[src/rtl/rxuart_cfg_if.sv]
// Receive-side handshake bundle for rxuart_cfg: held character, status flags and consumer ready.
interface rxuart_cfg_if #(
    parameter int unsigned DATA_BITS = 8
) ();
    logic                 o_valid;
    logic                 i_ready;
    logic [DATA_BITS-1:0] o_data;
    logic                 o_frame_err;
    logic                 o_parity_err;
    logic                 o_overrun;
    logic                 o_break;

    modport master (
        output o_valid, o_data, o_frame_err, o_parity_err, o_overrun, o_break,
        input  i_ready
    );

    modport slave (
        input  o_valid, o_data, o_frame_err, o_parity_err, o_overrun, o_break,
        output i_ready
    );
endinterface

[src/rtl/rxuart_cfg.sv]
// Configurable UART receiver: runtime baud divisor, optional parity, 1-2 stop bits,
// break detection and a single-entry valid/ready output buffer with overrun flag.
module rxuart_cfg #(
    parameter int unsigned DATA_BITS = 8,
    parameter int unsigned PARITY    = 0,
    parameter int unsigned STOP_BITS = 1,
    parameter int unsigned BAUD_W    = 16
) (
    input  logic              i_clk,
    input  logic              i_reset_n,
    input  logic              i_uart_rx,
    input  logic [BAUD_W-1:0] i_clocks_per_baud,
    rxuart_cfg_if.master      rx_if
);
    typedef enum logic [2:0] {
        StIdle, StStart, StData, StParity, StStop, StBreakWait
    } state_e;

    state_e               state_q, state_d;
    logic                 rx_meta_q, rx_meta_d, rx_sync_q, rx_sync_d;
    logic [BAUD_W-1:0]    div_q, div_d, cnt_q, cnt_d;
    logic [3:0]           bit_cnt_q, bit_cnt_d;
    logic [DATA_BITS-1:0] shift_q, shift_d;
    logic                 par_bit_q, par_bit_d;
    logic                 stop_cnt_q, stop_cnt_d;
    logic                 ferr_acc_q, ferr_acc_d;
    logic                 valid_q, valid_d, ferr_q, ferr_d, perr_q, perr_d;
    logic                 ovr_q, ovr_d, brk_q, brk_d;
    logic [DATA_BITS-1:0] data_q, data_d;

    logic              tick, deliver, is_break, new_ferr, new_perr, ones, accept;
    logic [BAUD_W-1:0] div_clamp;

    always_comb begin
        state_d    = state_q;
        rx_meta_d  = i_uart_rx;
        rx_sync_d  = rx_meta_q;
        div_d      = div_q;
        cnt_d      = cnt_q;
        bit_cnt_d  = bit_cnt_q;
        shift_d    = shift_q;
        par_bit_d  = par_bit_q;
        stop_cnt_d = stop_cnt_q;
        ferr_acc_d = ferr_acc_q;
        brk_d      = 1'b0;
        deliver    = 1'b0;
        new_ferr   = ferr_acc_q;

        tick      = (cnt_q == '0);
        div_clamp = (i_clocks_per_baud < BAUD_W'(4)) ? BAUD_W'(4) : i_clocks_per_baud;
        is_break  = (shift_q == '0) && ((PARITY == 0) || !par_bit_q) && !rx_sync_q;
        ones      = (^shift_q) ^ par_bit_q;
        new_perr  = (PARITY == 1) ? ~ones : (PARITY == 2) ? ones : 1'b0;

        if (state_q != StIdle && !tick) cnt_d = cnt_q - BAUD_W'(1);

        case (state_q)
            StIdle: begin
                if (!rx_sync_q) begin
                    // Divisor is frozen here for the whole frame.
                    div_d   = div_clamp;
                    cnt_d   = (div_clamp >> 1) - BAUD_W'(1);
                    state_d = StStart;
                end
            end
            StStart: begin
                if (tick) begin
                    if (rx_sync_q) begin
                        state_d = StIdle;
                    end else begin
                        cnt_d     = div_q - BAUD_W'(1);
                        bit_cnt_d = 4'd0;
                        state_d   = StData;
                    end
                end
            end
            StData: begin
                if (tick) begin
                    shift_d   = {rx_sync_q, shift_q[DATA_BITS-1:1]};
                    bit_cnt_d = bit_cnt_q + 4'd1;
                    cnt_d     = div_q - BAUD_W'(1);
                    if (bit_cnt_q == 4'(DATA_BITS - 1)) begin
                        state_d    = (PARITY != 0) ? StParity : StStop;
                        stop_cnt_d = 1'b0;
                        ferr_acc_d = 1'b0;
                    end
                end
            end
            StParity: begin
                if (tick) begin
                    par_bit_d = rx_sync_q;
                    cnt_d     = div_q - BAUD_W'(1);
                    state_d   = StStop;
                end
            end
            StStop: begin
                if (tick) begin
                    if (!stop_cnt_q && is_break) begin
                        brk_d   = 1'b1;
                        state_d = StBreakWait;
                    end else if (stop_cnt_q == 1'(STOP_BITS - 1)) begin
                        deliver  = 1'b1;
                        new_ferr = ferr_acc_q | ~rx_sync_q;
                        state_d  = StIdle;
                    end else begin
                        ferr_acc_d = ferr_acc_q | ~rx_sync_q;
                        stop_cnt_d = 1'b1;
                        cnt_d      = div_q - BAUD_W'(1);
                    end
                end
            end
            StBreakWait: begin
                if (rx_sync_q) state_d = StIdle;
            end
            default: state_d = StIdle;
        endcase
    end

    // Output buffer: an accept in the same cycle frees the slot for a new character.
    always_comb begin
        accept  = valid_q && rx_if.i_ready;
        valid_d = valid_q;
        data_d  = data_q;
        ferr_d  = ferr_q;
        perr_d  = perr_q;
        ovr_d   = ovr_q;
        if (deliver && (!valid_q || accept)) begin
            valid_d = 1'b1;
            data_d  = shift_q;
            ferr_d  = new_ferr;
            perr_d  = new_perr;
            ovr_d   = 1'b0;
        end else if (deliver) begin
            ovr_d = 1'b1;
        end else if (accept) begin
            valid_d = 1'b0;
            ovr_d   = 1'b0;
        end
    end

    always_ff @(posedge i_clk) begin
        if (!i_reset_n) begin
            state_q    <= StIdle;
            rx_meta_q  <= 1'b1;
            rx_sync_q  <= 1'b1;
            div_q      <= '0;
            cnt_q      <= '0;
            bit_cnt_q  <= '0;
            shift_q    <= '0;
            par_bit_q  <= 1'b0;
            stop_cnt_q <= 1'b0;
            ferr_acc_q <= 1'b0;
            valid_q    <= 1'b0;
            data_q     <= '0;
            ferr_q     <= 1'b0;
            perr_q     <= 1'b0;
            ovr_q      <= 1'b0;
            brk_q      <= 1'b0;
        end else begin
            state_q    <= state_d;
            rx_meta_q  <= rx_meta_d;
            rx_sync_q  <= rx_sync_d;
            div_q      <= div_d;
            cnt_q      <= cnt_d;
            bit_cnt_q  <= bit_cnt_d;
            shift_q    <= shift_d;
            par_bit_q  <= par_bit_d;
            stop_cnt_q <= stop_cnt_d;
            ferr_acc_q <= ferr_acc_d;
            valid_q    <= valid_d;
            data_q     <= data_d;
            ferr_q     <= ferr_d;
            perr_q     <= perr_d;
            ovr_q      <= ovr_d;
            brk_q      <= brk_d;
        end
    end

    assign rx_if.o_valid      = valid_q;
    assign rx_if.o_data       = data_q;
    assign rx_if.o_frame_err  = ferr_q;
    assign rx_if.o_parity_err = perr_q;
    assign rx_if.o_overrun    = ovr_q;
    assign rx_if.o_break      = brk_q;
endmodule

[src/flat_wrapper.sv]
// flat-port wrapper written by rule: the top's interface ports become plain ports
module rxuart_cfg_flat 
#(
    parameter int unsigned DATA_BITS = 8,
    parameter int unsigned PARITY    = 0,
    parameter int unsigned STOP_BITS = 1,
    parameter int unsigned BAUD_W    = 16
)
  (i_clk, i_reset_n, i_uart_rx, i_clocks_per_baud, rx_if_o_valid, rx_if_o_data, rx_if_o_frame_err, rx_if_o_parity_err, rx_if_o_overrun, rx_if_o_break, rx_if_i_ready);
  rxuart_cfg_if #(.DATA_BITS(DATA_BITS)) rx_if_i ();
  input  logic i_clk;
  input  logic i_reset_n;
  input  logic i_uart_rx;
  input  logic [BAUD_W-1:0] i_clocks_per_baud;
  output wire logic [$bits(rx_if_i.o_valid)-1:0] rx_if_o_valid;
  output wire logic [$bits(rx_if_i.o_data)-1:0] rx_if_o_data;
  output wire logic [$bits(rx_if_i.o_frame_err)-1:0] rx_if_o_frame_err;
  output wire logic [$bits(rx_if_i.o_parity_err)-1:0] rx_if_o_parity_err;
  output wire logic [$bits(rx_if_i.o_overrun)-1:0] rx_if_o_overrun;
  output wire logic [$bits(rx_if_i.o_break)-1:0] rx_if_o_break;
  input wire logic [$bits(rx_if_i.i_ready)-1:0] rx_if_i_ready;
  assign rx_if_o_valid = rx_if_i.o_valid;
  assign rx_if_o_data = rx_if_i.o_data;
  assign rx_if_o_frame_err = rx_if_i.o_frame_err;
  assign rx_if_o_parity_err = rx_if_i.o_parity_err;
  assign rx_if_o_overrun = rx_if_i.o_overrun;
  assign rx_if_o_break = rx_if_i.o_break;
  assign rx_if_i.i_ready = rx_if_i_ready;
  rxuart_cfg #(.DATA_BITS(DATA_BITS), .PARITY(PARITY), .STOP_BITS(STOP_BITS), .BAUD_W(BAUD_W)) u_core (.i_clk(i_clk), .i_reset_n(i_reset_n), .i_uart_rx(i_uart_rx), .i_clocks_per_baud(i_clocks_per_baud), .rx_if(rx_if_i));
endmodule
[config.mk]
export PLATFORM = ihp-sg13g2
export DESIGN_NAME = rxuart_cfg_flat
export DESIGN_NICKNAME = d
export VERILOG_FILES = /design/src/rtl/rxuart_cfg_if.sv /design/src/rtl/rxuart_cfg.sv /design/src/flat_wrapper.sv
export SDC_FILE = /design/constraint.sdc
export NUM_CORES = 1
export LEC_CHECK = 0
export ABC_CLOCK_PERIOD_IN_PS = 1800
export BUFFER_PORTS_ARGS = -buffer_cell sg13g2_buf_2
export CORE_MARGIN = 20
export CORE_UTILIZATION = 50
export CTS_BUF_LIST = sg13g2_buf_2
export DETAILED_ROUTE_END_ITERATION = 12
export PLACE_DENSITY = 0.78
export SYNTH_ARGS = -nofsm -noshare
export SYNTH_HDL_FRONTEND = slang
export SYNTH_SLANG_ARGS = --single-unit
[constraint.sdc]
create_clock -name i_clk -period 1.8 [get_ports i_clk]
set_input_delay 0.18 -clock i_clk [delete_from_list [all_inputs] [get_ports i_clk]]
set_output_delay 0.18 -clock i_clk [all_outputs]
set_load 0.02 [all_outputs]
==> flow_metrics.py, run 1 <==
metrics = {
    "run_status": {
        "outcome": "finished, violations left",
        "violations": "fanout limit",
    },
    "global_routing": {
        "grt_start_max_net_pins": 17,
        "grt.total_usage": 0.0746,
        "grt_pass1_vias": 3450,
        "grt_pass1_wl_mm": 20.8,
        "gr-total-overflow": 0,
        "antenna_found_initial": 0,
    },
    "timing": {
        "drv_fanout": 1,
        "slew_violations": 0,
        "max_slew_margin": 0.862,
        "hold_slack_ps": 37.7,
        "setup_viol": 0,
        "fin_skew_ps": 10.2,
        "finalHoldViolations": 0,
        "setup_tns_ps": 0,
        "min_period_ps": 1660,
        "post-route-period-util": 0.922,
        "fmax_mhz": 602,
        "tightest_slew_ps": 347,
        "rsz0062_at_grt": "no",
    },
    "synth": {
        "synth_flop_cell": "dfrbpq_1",
        "ys_ff_latch": 62,
        "syn_inst": 466,
        "synthMuxAreaShare": 0.00527,
        "yosys.area_share.simple": 0.308,
        "synth-compound-area-share": 0.149,
        "synth_warnings": 1,
        "yosysUniqueCellTypes": 38,
        "avgSynthCellArea_um2": 14.8,
        "synthXorXnorAreaFrac": 0.0358,
        "synth_comb_area_leader": "simple AND/OR/NAND/NOR gates",
        "netlist_area_um2": 6890,
        "yosysSeqAreaShare": 0.441,
    },
    "power": {
        "irDropWorstVdd_v": 0.00792,
        "power_switching_share": 0.206,
        "internal_power_mw": 2.23,
        "p_per_area_nw_per_um2": 363,
        "pwr-share-seq": 0.687,
        "leakage_nw": 365,
        "power.clock.fraction": 0.177,
        "combinationalPowerShare": 0.136,
        "p_switching_mw": 0.580,
    },
    "clock_network": {
        "root_buffer": "buf_2",
        "clk_latency_ps": 320,
        "clkSlewWorstSetupHoldPaths_ps": 60,
        "htreeDepth": 4,
        "cts.sinks": 62,
        "cts_buffer_depth": 2,
        "cts_inserted_buffers": 17,
        "postCtsSetupBuffers": 0,
        "cts_tree": "built",
    },
    "finish": {
        "syn_to_final_growth_pct": 12.6,
        "drive_above_1_share": 0.108,
        "final_util": 0.584,
        "insertedDiodeCount": 0,
        "final_cells": 583,
        "design_area_um2": 7760,
        "finish.net_count": 603,
        "seq_area_um2": 3040,
        "fill_cells": 767,
        "multiInputGateArea_um2": 3430,
    },
    "place": {
        "place.gp.congestion": 0.505,
        "place_inst": 562,
        "placed_area_um2": 7560,
        "port_buffers": 31,
        "hpwlAfterDp_mm": 10.3,
    },
    "detailed_routing": {
        "drt_wl_total_mm": 13.0,
        "ant_nets": 0,
        "drc": 0,
        "drt_pre_antenna_iters": 4,
        "dr.first_iter.drc_count": 158,
        "vias": 3554,
        "viasPerCell": 6.10,
        "wl_per_cell_um": 22.3,
    },
    "setup_path": {
        "reg2reg_setup_slack_ps": 140,
        "cp-start-kind": "register",
        "worstPathRequired_ps": 1990,
        "critPathKind": "reg -> reg",
        "cp.arrival_ps": 1850,
        "end_kind": "register",
        "path_max_fanout": 8,
    },
    "floorplan": {
        "nWellTaps": 0,
        "io_pins": 33,
        "start_util": 0.519,
        "rows": 30,
        "die_w_um": 157,
        "fp.dieH_um": 157,
        "dieArea_um2": 24800,
        "coreArea_um2": 13300,
    },
    "run": {
        "drv_cap": 0,
    },
    "worst_hold_path": {
        "hold_class": "in -> reg",
    },
}
-- repair_timing --
item | in CTS | in global routing
endpoints found under the hold margin | 0 | 2
hold buffers | 0 | 2
gates resized for setup | 0 | 0
-- layer usage --
| layer | routed length (um) | vias to the layer above | track usage |
|---|---|---|---|
| Metal4 | 599 | 0 | 0.00150 |
| Metal3 | 5550 | 107 | 0.115 |
| Metal5 | 0 | - | 0 |
| Metal2 | 6830 | 1616 | 0.191 |
| Metal1 | - | 1831 | - |
-- per-stage QoR --
stage               power (mW)  setup WS [ps]
floorplan                 2.24            412
global placement          2.32            256
detailed placement        2.33            144
CTS                       2.81            138
global route              2.92           1.69
finish                    2.81            140
-- kinds of logic after synthesis --
group           after synthesis
compound gates              104
xor+xnor                     17
buf+inv                      48
flops                        62
mux                           2
other cells                   2
simple gates                231
-- final cells by class --
type,count,area share
clock inverter,2,0.00140
sequential,62,0.391
multi-input combinational,354,0.442
timing repair buffer,72,0.0772
inverter,13,0.00912
clock buffer,17,0.0199
tie,63,0.0589
-- synthesized netlist by cell type, drive strengths merged (6+ instances only) --
| cell type | instances | area [um^2] |
|---|---|---|
| nor4 | 10 | 163 |
| nand3 | 27 | 245 |
| a22oi | 9 | 97.6 |
| nor2 | 34 | 250 |
| nand2 | 74 | 541 |
| nand2b | 25 | 232 |
| xor2 | 8 | 116 |
| nand4 | 11 | 120 |
| nor3 | 17 | 183 |
| o21ai | 30 | 272 |
| buf | 35 | 339 |
| a21oi | 52 | 477 |
| dfrbpq | 62 | 3040 |
| xnor2 | 9 | 131 |
| a221oi | 8 | 116 |
| and3 | 6 | 76.2 |
| inv | 13 | 70.8 |
-- layout by cell type (no fill, tap or decap), drive strengths merged, types with 10 or more instances in the layout --
master,Yosys,layout
a21oi,52,52
buf,35,87
dfrbpq,62,62
inv,13,15
nand2,74,74
nand2b,25,25
nand3,27,27
nand4,11,11
nor2,34,34
nor3,17,17
nor4,10,10
o21ai,30,30
tiehi,1,62
-- registers in the layout, indices dropped and copies added, names as in the netlist --
signal	flops
u_core.state_q	3
u_core.rx_if.o_break	1
u_core.rx_if.o_data	8
u_core.rx_if.o_valid	1
u_core.div_q	16
u_core.cnt_q	16
u_core.rx_sync_q	1
u_core.ferr_acc_q	1
u_core.shift_q	8
u_core.rx_meta_q	1
u_core.rx_if.o_overrun	1
u_core.rx_if.o_frame_err	1
u_core.bit_cnt_q	4
-- path summary, 6_finish.rpt --
path                         from  cells after the start           endpoint
max               u_core.cnt_q[9]                      6  u_core.shift_q[0]
min          i_clocks_per_baud[0]                      3    u_core.div_q[0]
max reg2reg       u_core.cnt_q[9]                      6  u_core.shift_q[0]
min reg2reg      u_core.rx_meta_q                      1   u_core.rx_sync_q
-- worst max-delay path, cell delays in order (launching register included) --
cell      delay [ps]
dfrbpq_1         210
nor4_2           280
nand3_1          310
nor4_2           330
buf_1            240
nand2_1           90
a21oi_1           80
-- power by group through the flow --
stage	clock network, mW	logic (mW)	registers, mW
final	0.498	0.382	1.93
after global routing	0.571	0.422	1.93
after CTS	0.504	0.373	1.93
after detailed placement	0	0.371	1.96
after global placement	0	0.360	1.96
after floorplan	0	0.288	1.95
(Power assumes the default switching activity.)
==> inputs of run 2 (changes only) <==
--- a/config.mk
+++ b/config.mk
@@ -5,6 +5,7 @@
 export SDC_FILE = /design/constraint.sdc
 export NUM_CORES = 1
 export LEC_CHECK = 0
+export ABC_AREA = 1
 export ABC_CLOCK_PERIOD_IN_PS = 1800
 export BUFFER_PORTS_ARGS = -buffer_cell sg13g2_buf_2
 export CORE_MARGIN = 20
==> run 2 against run 1 <==
The flow still finishes with violations (fanout limit). Combinational power rose to 3.4 times the previous value. Non-clock buffer count down 11. Design area down 5.3%. First-iteration DRC count up 12%. Clock skew about the same. Highest routed layer unchanged. Total power up 46%. Critical endpoint is now u_core.cnt_q[15]. Worst setup slack better by 53 ps. Routed wire length down 13%.
==> flow_metrics.py, run 2 <==
metrics = {
    "synth": {
        "synth.most_common_cell": "a21oi_1",
        "synthMuxAreaShare": 0,
        "yosysUniqueCellTypes": 31,
        "yosys.area_share.simple": 0.224,
        "synth-compound-area-share": 0.193,
        "syn_inst": 453,
        "synth_top_area_frac": 0.478,
        "synthXorXnorAreaFrac": 0.0251,
        "synth.largest_area_cell": "dfrbpq_1",
        "ys_ff_latch": 62,
        "synth_comb_area_leader": "simple AND/OR/NAND/NOR gates",
        "netlist_area_um2": 6360,
        "synth.area.top_cells": "dfrbpq_1 (48%), a21oi_1 (9.7%), o21ai_1 (6.8%)",
        "synthTopCellsByCount": "a21oi_1 (68), dfrbpq_1 (62), nand2_1 (59)",
        "synth_warnings": 1,
        "avgSynthCellArea_um2": 14.0,
        "synth_flop_cell": "dfrbpq_1",
        "yosysSeqAreaShare": 0.478,
    },
    "worst_hold_path": {
        "worstHoldEndpoint": "u_core.div_q[14]",
        "hp-start": "i_clocks_per_baud[14]",
        "hold_class": "in -> reg",
        "hold_depth": 3,
    },
    "timing": {
        "max_slew_margin": 0.857,
        "setup_tns_ps": 0,
        "fmax_mhz": 622,
        "min_period_ps": 1610,
        "post-route-period-util": 0.893,
        "finalHoldViolations": 0,
        "drv_fanout": 1,
        "setup_viol": 0,
        "rsz0062_at_grt": "no",
        "tightest_slew_ps": 359,
        "fin_skew_ps": 9.90,
        "slew_violations": 0,
    },
    "global_routing": {
        "antenna_found_initial": 0,
        "grt.total_usage": 0.0689,
        "grt_start_max_net_pins": 17,
        "grt_pass1_vias": 3288,
        "grt_pass1_wl_mm": 18.7,
        "gr-total-overflow": 0,
    },
    "finish": {
        "insertedDiodeCount": 0,
        "largest_registers": "u_core.cnt_q x16, u_core.div_q x16",
        "drive_above_1_share": 0.116,
        "finish.net_count": 598,
        "final_cell_mix": "a21oi_1 (68), dfrbpq_1 (62), tiehi (62)",
        "final_util": 0.597,
        "syn_to_final_growth_pct": 15.6,
        "final_common_cell": "a21oi_1",
    },
    "setup_path": {
        "rr_startpoint": "u_core.div_q[0]",
        "critPathKind": "reg -> reg",
        "path_delay_family": "simple AND/OR/NAND/NOR gates",
        "path_max_fanout": 4,
        "worstPathRequired_ps": 2010,
        "r2r_cells": 10,
        "crit_slowest_cell": "dfrbpq_1",
        "cp.arrival_ps": 1820,
        "slowest_delay_ps": 220,
        "reg2reg_setup_slack_ps": 190,
        "end_kind": "register",
        "cp-start-kind": "register",
        "crit_chain": "nor2_2, nand3_1, nor3_2, nand3_1, nor3_2, buf_1, nand3b_1, nand2b_1, nand3_1, a21oi_2",
        "crit_top_cell": "nand3_1",
        "path_buf_inv": 1,
        "reg2reg_to": "u_core.cnt_q[15]",
    },
    "detailed_routing": {
        "drt_wl_total_mm": 11.3,
        "drt_pre_antenna_iters": 6,
        "wl_metal2_mm": 5.96,
        "drc": 0,
        "wl_metal4_um": 262,
        "wl_metal3_mm": 5.06,
        "vias": 3180,
        "dr.first_iter.drc_count": 177,
        "ant_nets": 0,
        "viasPerCell": 5.50,
        "wl_per_cell_um": 19.5,
    },
    "floorplan": {
        "rows": 29,
        "start_util": 0.516,
        "coreArea_um2": 12300,
        "io_pins": 33,
        "fp.dieH_um": 153,
        "die_w_um": 153,
        "nWellTaps": 0,
        "dieArea_um2": 23300,
    },
    "run": {
        "drv_cap": 0,
    },
    "run_status": {
        "outcome": "finished, violations left",
        "violations": "fanout limit",
    },
    "power": {
        "irDropWorstVdd_v": 0.00879,
        "p_per_area_nw_per_um2": 557,
        "finalPower_mw": 4.10,
        "leakage_nw": 332,
    },
    "clock_network": {
        "cts_resized": 0,
        "cts_inserted_buffers": 17,
        "htreeDepth": 4,
        "clk_latency_ps": 330,
        "cts_buffer_depth": 2,
        "cts.sinks": 62,
        "root_buffer": "buf_2",
        "cts_tree": "built",
        "clkSlewWorstSetupHoldPaths_ps": 60,
    },
    "place": {
        "place.gp.congestion": 0.482,
        "port_buffers": 31,
        "hpwlAfterDp_mm": 9.12,
    },
}
==> run 2: cell types whose count changed after synthesis, moves of 9 or more <==
cell / before / now
nand2_1: 73 / 59
nor2_1: 33 / 50
o21ai_1: 30 / 48
buf_1: 21 / 12
nand3_1: 27 / 15
inv_1: 13 / 57
a21oi_1: 51 / 68
nand2b_1: 24 / 11
==> run 2: tightest hold or removal path, stage by stage <==
cell     delay, ps
buf_2           70
inv_1           50
a21oi_1         50
==> run 2: layout make-up <==
cell class,instances,area [um^2]
Clock inverter,2,10.9
Fill cell,704,4960
Sequential cell,62,3040
Clock buffer,17,154
Tie cell,63,457
Timing Repair Buffer,61,528
Inverter,63,354
Multi-Input combinational cell,310,2810
==> run 2: worst max path at each step <==
| stage | cells past startpoint | startpoint | to |
|---|---|---|---|
| global placement | 9 | u_core.div_q[0] | u_core.cnt_q[15] |
| CTS | 10 | u_core.div_q[0] | u_core.cnt_q[12] |
| detailed placement | 9 | u_core.div_q[0] | u_core.cnt_q[15] |
| global route | 11 | u_core.cnt_q[9] | u_core.rx_if.o_data[1] |
| floorplan | 9 | u_core.div_q[0] | u_core.cnt_q[15] |
| finish | 10 | u_core.div_q[0] | u_core.cnt_q[15] |
==> run 2: kinds of logic (layout without fill, tap and decap cells) <==
family	Yosys count	after routing
AO/OA/AOI/OAI	131	131
XOR/XNOR	11	11
buffers and inverters	79	143
flip-flops	62	62
other	2	63
AND/OR/NAND/NOR	168	168
==> run 2: through the flow <==
step | cell area (um^2) | cells | setup slack (ps) | hold slack [ps]
after floorplan | 6800 | 514 | 411 | 253
after global placement | 7120 | 554 | 278 | 262
after detailed placement | 7120 | 554 | 212 | 272
after CTS | 7300 | 574 | 198 | 14.8
after global routing | 7350 | 578 | 31.5 | 5.18
final | 7350 | 578 | 193 | 55.6
==> run 2: power breakdown <==
| group | internal, mW | switching [mW] |
|---|---|---|
| Sequential | 2.20 | 0.103 |
| Combinational | 0.483 | 0.825 |
| Clock | 0.186 | 0.301 |
==> run 2: per-layer routing <==
metal,GRT usage,vias up,part of all wire
Metal2,0.171,1384,0.53
Metal1,-,1728,-
Metal3,0.111,68,0.45
Metal4,0,0,0.023
Metal5,0,-,0
==> run 2: what timing repair did <==
action,4_1_cts,5_1_grt
hold endpoints to repair,1,2
setup endpoints to repair,0,1
hold buffers,1,2
setup buffers,0,2
==> inputs of run 3 (changes only) <==
--- a/config.mk
+++ b/config.mk
@@ -6,7 +6,7 @@
 export NUM_CORES = 1
 export LEC_CHECK = 0
 export ABC_AREA = 1
-export ABC_CLOCK_PERIOD_IN_PS = 1800
+export ABC_CLOCK_PERIOD_IN_PS = 1960
 export BUFFER_PORTS_ARGS = -buffer_cell sg13g2_buf_2
 export CORE_MARGIN = 20
 export CORE_UTILIZATION = 50
==> constraint.sdc (replaced) <==
create_clock -name i_clk -period 1.96 [get_ports i_clk]
set_input_delay 0.196 -clock i_clk [delete_from_list [all_inputs] [get_ports i_clk]]
set_output_delay 0.196 -clock i_clk [all_outputs]
set_load 0.02 [all_outputs]
==> run 3 against run 2 <==
The flow still finishes with violations (fanout limit). Utilization fell by 0.32 points. Register-to-register slack improved by 60 ps. Flip-flop and latch count stayed put. Critical path depth up 1. Clock skew shrank 0.98 ps. Worst hold slack is essentially flat. Worst setup slack improved by 57 ps. Total power decreased by 7.7%. Critical path type unchanged. Largest cell class unchanged. Largest power group unchanged. Highest routed layer unchanged.
==> flow_metrics.py, run 3 (synthesized netlist as in run 2, its figures left out) <==
metrics = {
    "run_status": {
        "outcome": "finished, violations left",
        "violations": "fanout limit",
    },
    "timing": {
        "fmax_mhz": 585,
        "slew_violations": 0,
        "max_slew_margin": 0.867,
        "drv_fanout": 1,
        "post-route-period-util": 0.872,
        "rsz0062_at_grt": "no",
        "min_period_ps": 1710,
        "setup_viol": 0,
        "fin_ws_ps": 250,
        "tightest_slew_ps": 334,
        "fin_skew_ps": 8.92,
        "finalHoldViolations": 0,
        "setup_tns_ps": 0,
    },
    "place": {
        "dp_slack_ps": 230,
        "port_buffers": 31,
        "hpwlAfterDp_mm": 9.11,
        "place.gp.congestion": 0.486,
    },
    "clock_network": {
        "htreeDepth": 4,
        "cts_inserted_buffers": 17,
        "cts_tree": "built",
        "root_buffer": "buf_2",
        "cts_buffer_depth": 2,
        "cts.sinks": 62,
        "clk_latency_ps": 320,
        "clkSlewWorstSetupHoldPaths_ps": 50,
    },
    "finish": {
        "final_cell_mix": "a21oi_1 (68), dfrbpq_1 (62), tiehi (62)",
        "fill_cells": 698,
        "largest_registers": "u_core.cnt_q x16, u_core.div_q x16",
        "insertedDiodeCount": 0,
        "finish.net_count": 595,
        "syn_to_final_growth_pct": 15.0,
        "drive_above_1_share": 0.117,
        "final_common_cell": "a21oi_1",
    },
    "detailed_routing": {
        "drc": 0,
        "wl_metal4_um": 432,
        "vias": 3241,
        "wl_metal2_mm": 6.01,
        "drt_pre_antenna_iters": 4,
        "drt_wl_total_mm": 11.5,
        "viasPerCell": 5.64,
        "dr.first_iter.drc_count": 152,
        "ant_nets": 0,
        "wl_metal3_mm": 5.06,
        "wl_per_cell_um": 20.0,
    },
    "power": {
        "finalPower_mw": 3.78,
        "leakage_nw": 333,
        "irDropWorstVdd_v": 0.00628,
        "p_per_area_nw_per_um2": 517,
    },
    "global_routing": {
        "grt_start_max_net_pins": 17,
        "grt.total_usage": 0.0701,
        "grt_pass1_wl_mm": 18.8,
        "gr-total-overflow": 0,
        "antenna_found_initial": 0,
        "grt_pass1_vias": 3191,
    },
    "floorplan": {
        "coreArea_um2": 12300,
        "nWellTaps": 0,
        "die_w_um": 153,
        "fp.dieH_um": 153,
        "dieArea_um2": 23300,
        "start_util": 0.516,
        "rows": 29,
        "io_pins": 33,
    },
    "setup_path": {
        "path_max_fanout": 7,
        "cp-start-kind": "register",
        "rr_startpoint": "u_core.div_q[0]",
        "critPathKind": "reg -> reg",
        "end_kind": "register",
        "worstPathRequired_ps": 2160,
        "cp.arrival_ps": 1910,
        "critPathLaunch": "u_core.div_q[0]",
    },
    "worst_hold_path": {
        "hp-start": "i_clocks_per_baud[13]",
        "hold_class": "in -> reg",
    },
    "run": {
        "drv_cap": 0,
    },
}
-- run 3: changes by cell type in the layout (fill, tap and decap cells not counted), sizes merged --
cell / previous run / this run
dlygate4sd3: 3 / 1
buf: 75 / 74
-- run 3: layout make-up --
cell class	count	area, um^2	share of cell area
timing repair buffer	58	488	0.0668
clock inverter	2	10.9	0.00149
sequential	62	3040	0.415
tie	63	457	0.0625
inverter	63	354	0.0484
multi-input combinational	310	2810	0.384
clock buffer	17	154	0.0211
-- run 3: final timing paths --
path	cells after the start	slack (ps)	end
worst max-delay path	11	250	u_core.cnt_q[11]
worst min-delay path	3	60	u_core.div_q[13]
worst max register to register	11	250	u_core.cnt_q[11]
worst min register to register	1	270	u_core.rx_sync_q
-- run 3: repair_timing --
item                                    4_1_cts  5_1_grt
setup buffers                                 0        4
gates resized for setup                       0        0
hold buffers                                  0        1
endpoints found under the setup margin        0        2
endpoints found under the hold margin         0        1
-- run 3: per-stage QoR --
step	hold slack [ps]	std cells	instance area, um^2	utilization
floorplan	253	514	6800	-
global placement	261	551	7100	0.576
detailed placement	260	551	7100	0.576
CTS	18.3	570	7260	0.590
global route	11.3	575	7310	0.594
finish	55.7	575	7310	0.594
-- run 3: power by group --
part / internal, mW / switching [mW]
combinational: 0.447 / 0.765
clock: 0.171 / 0.283
sequential: 2.02 / 0.0955
total: 2.64 / 1.14
-- run 3: layer usage --
layer | up-vias | part of all wire | GRT usage
Metal5 | - | 0 | 0
Metal4 | 0 | 0.038 | 0
Metal3 | 81 | 0.44 | 0.113
Metal1 | 1723 | - | -
Metal2 | 1437 | 0.52 | 0.175
-- run 3: critical path: stages, from the launching register on --
cell and delay [ps]:
dfrbpq_1 220, nor2_2 100, nand3_1 210, nor3_2 150
nand3_1 250, nor3_2 130, buf_2 140, buf_1 80
a21oi_1 60, nand2b_1 90, a21oi_1 90, a21oi_1 80
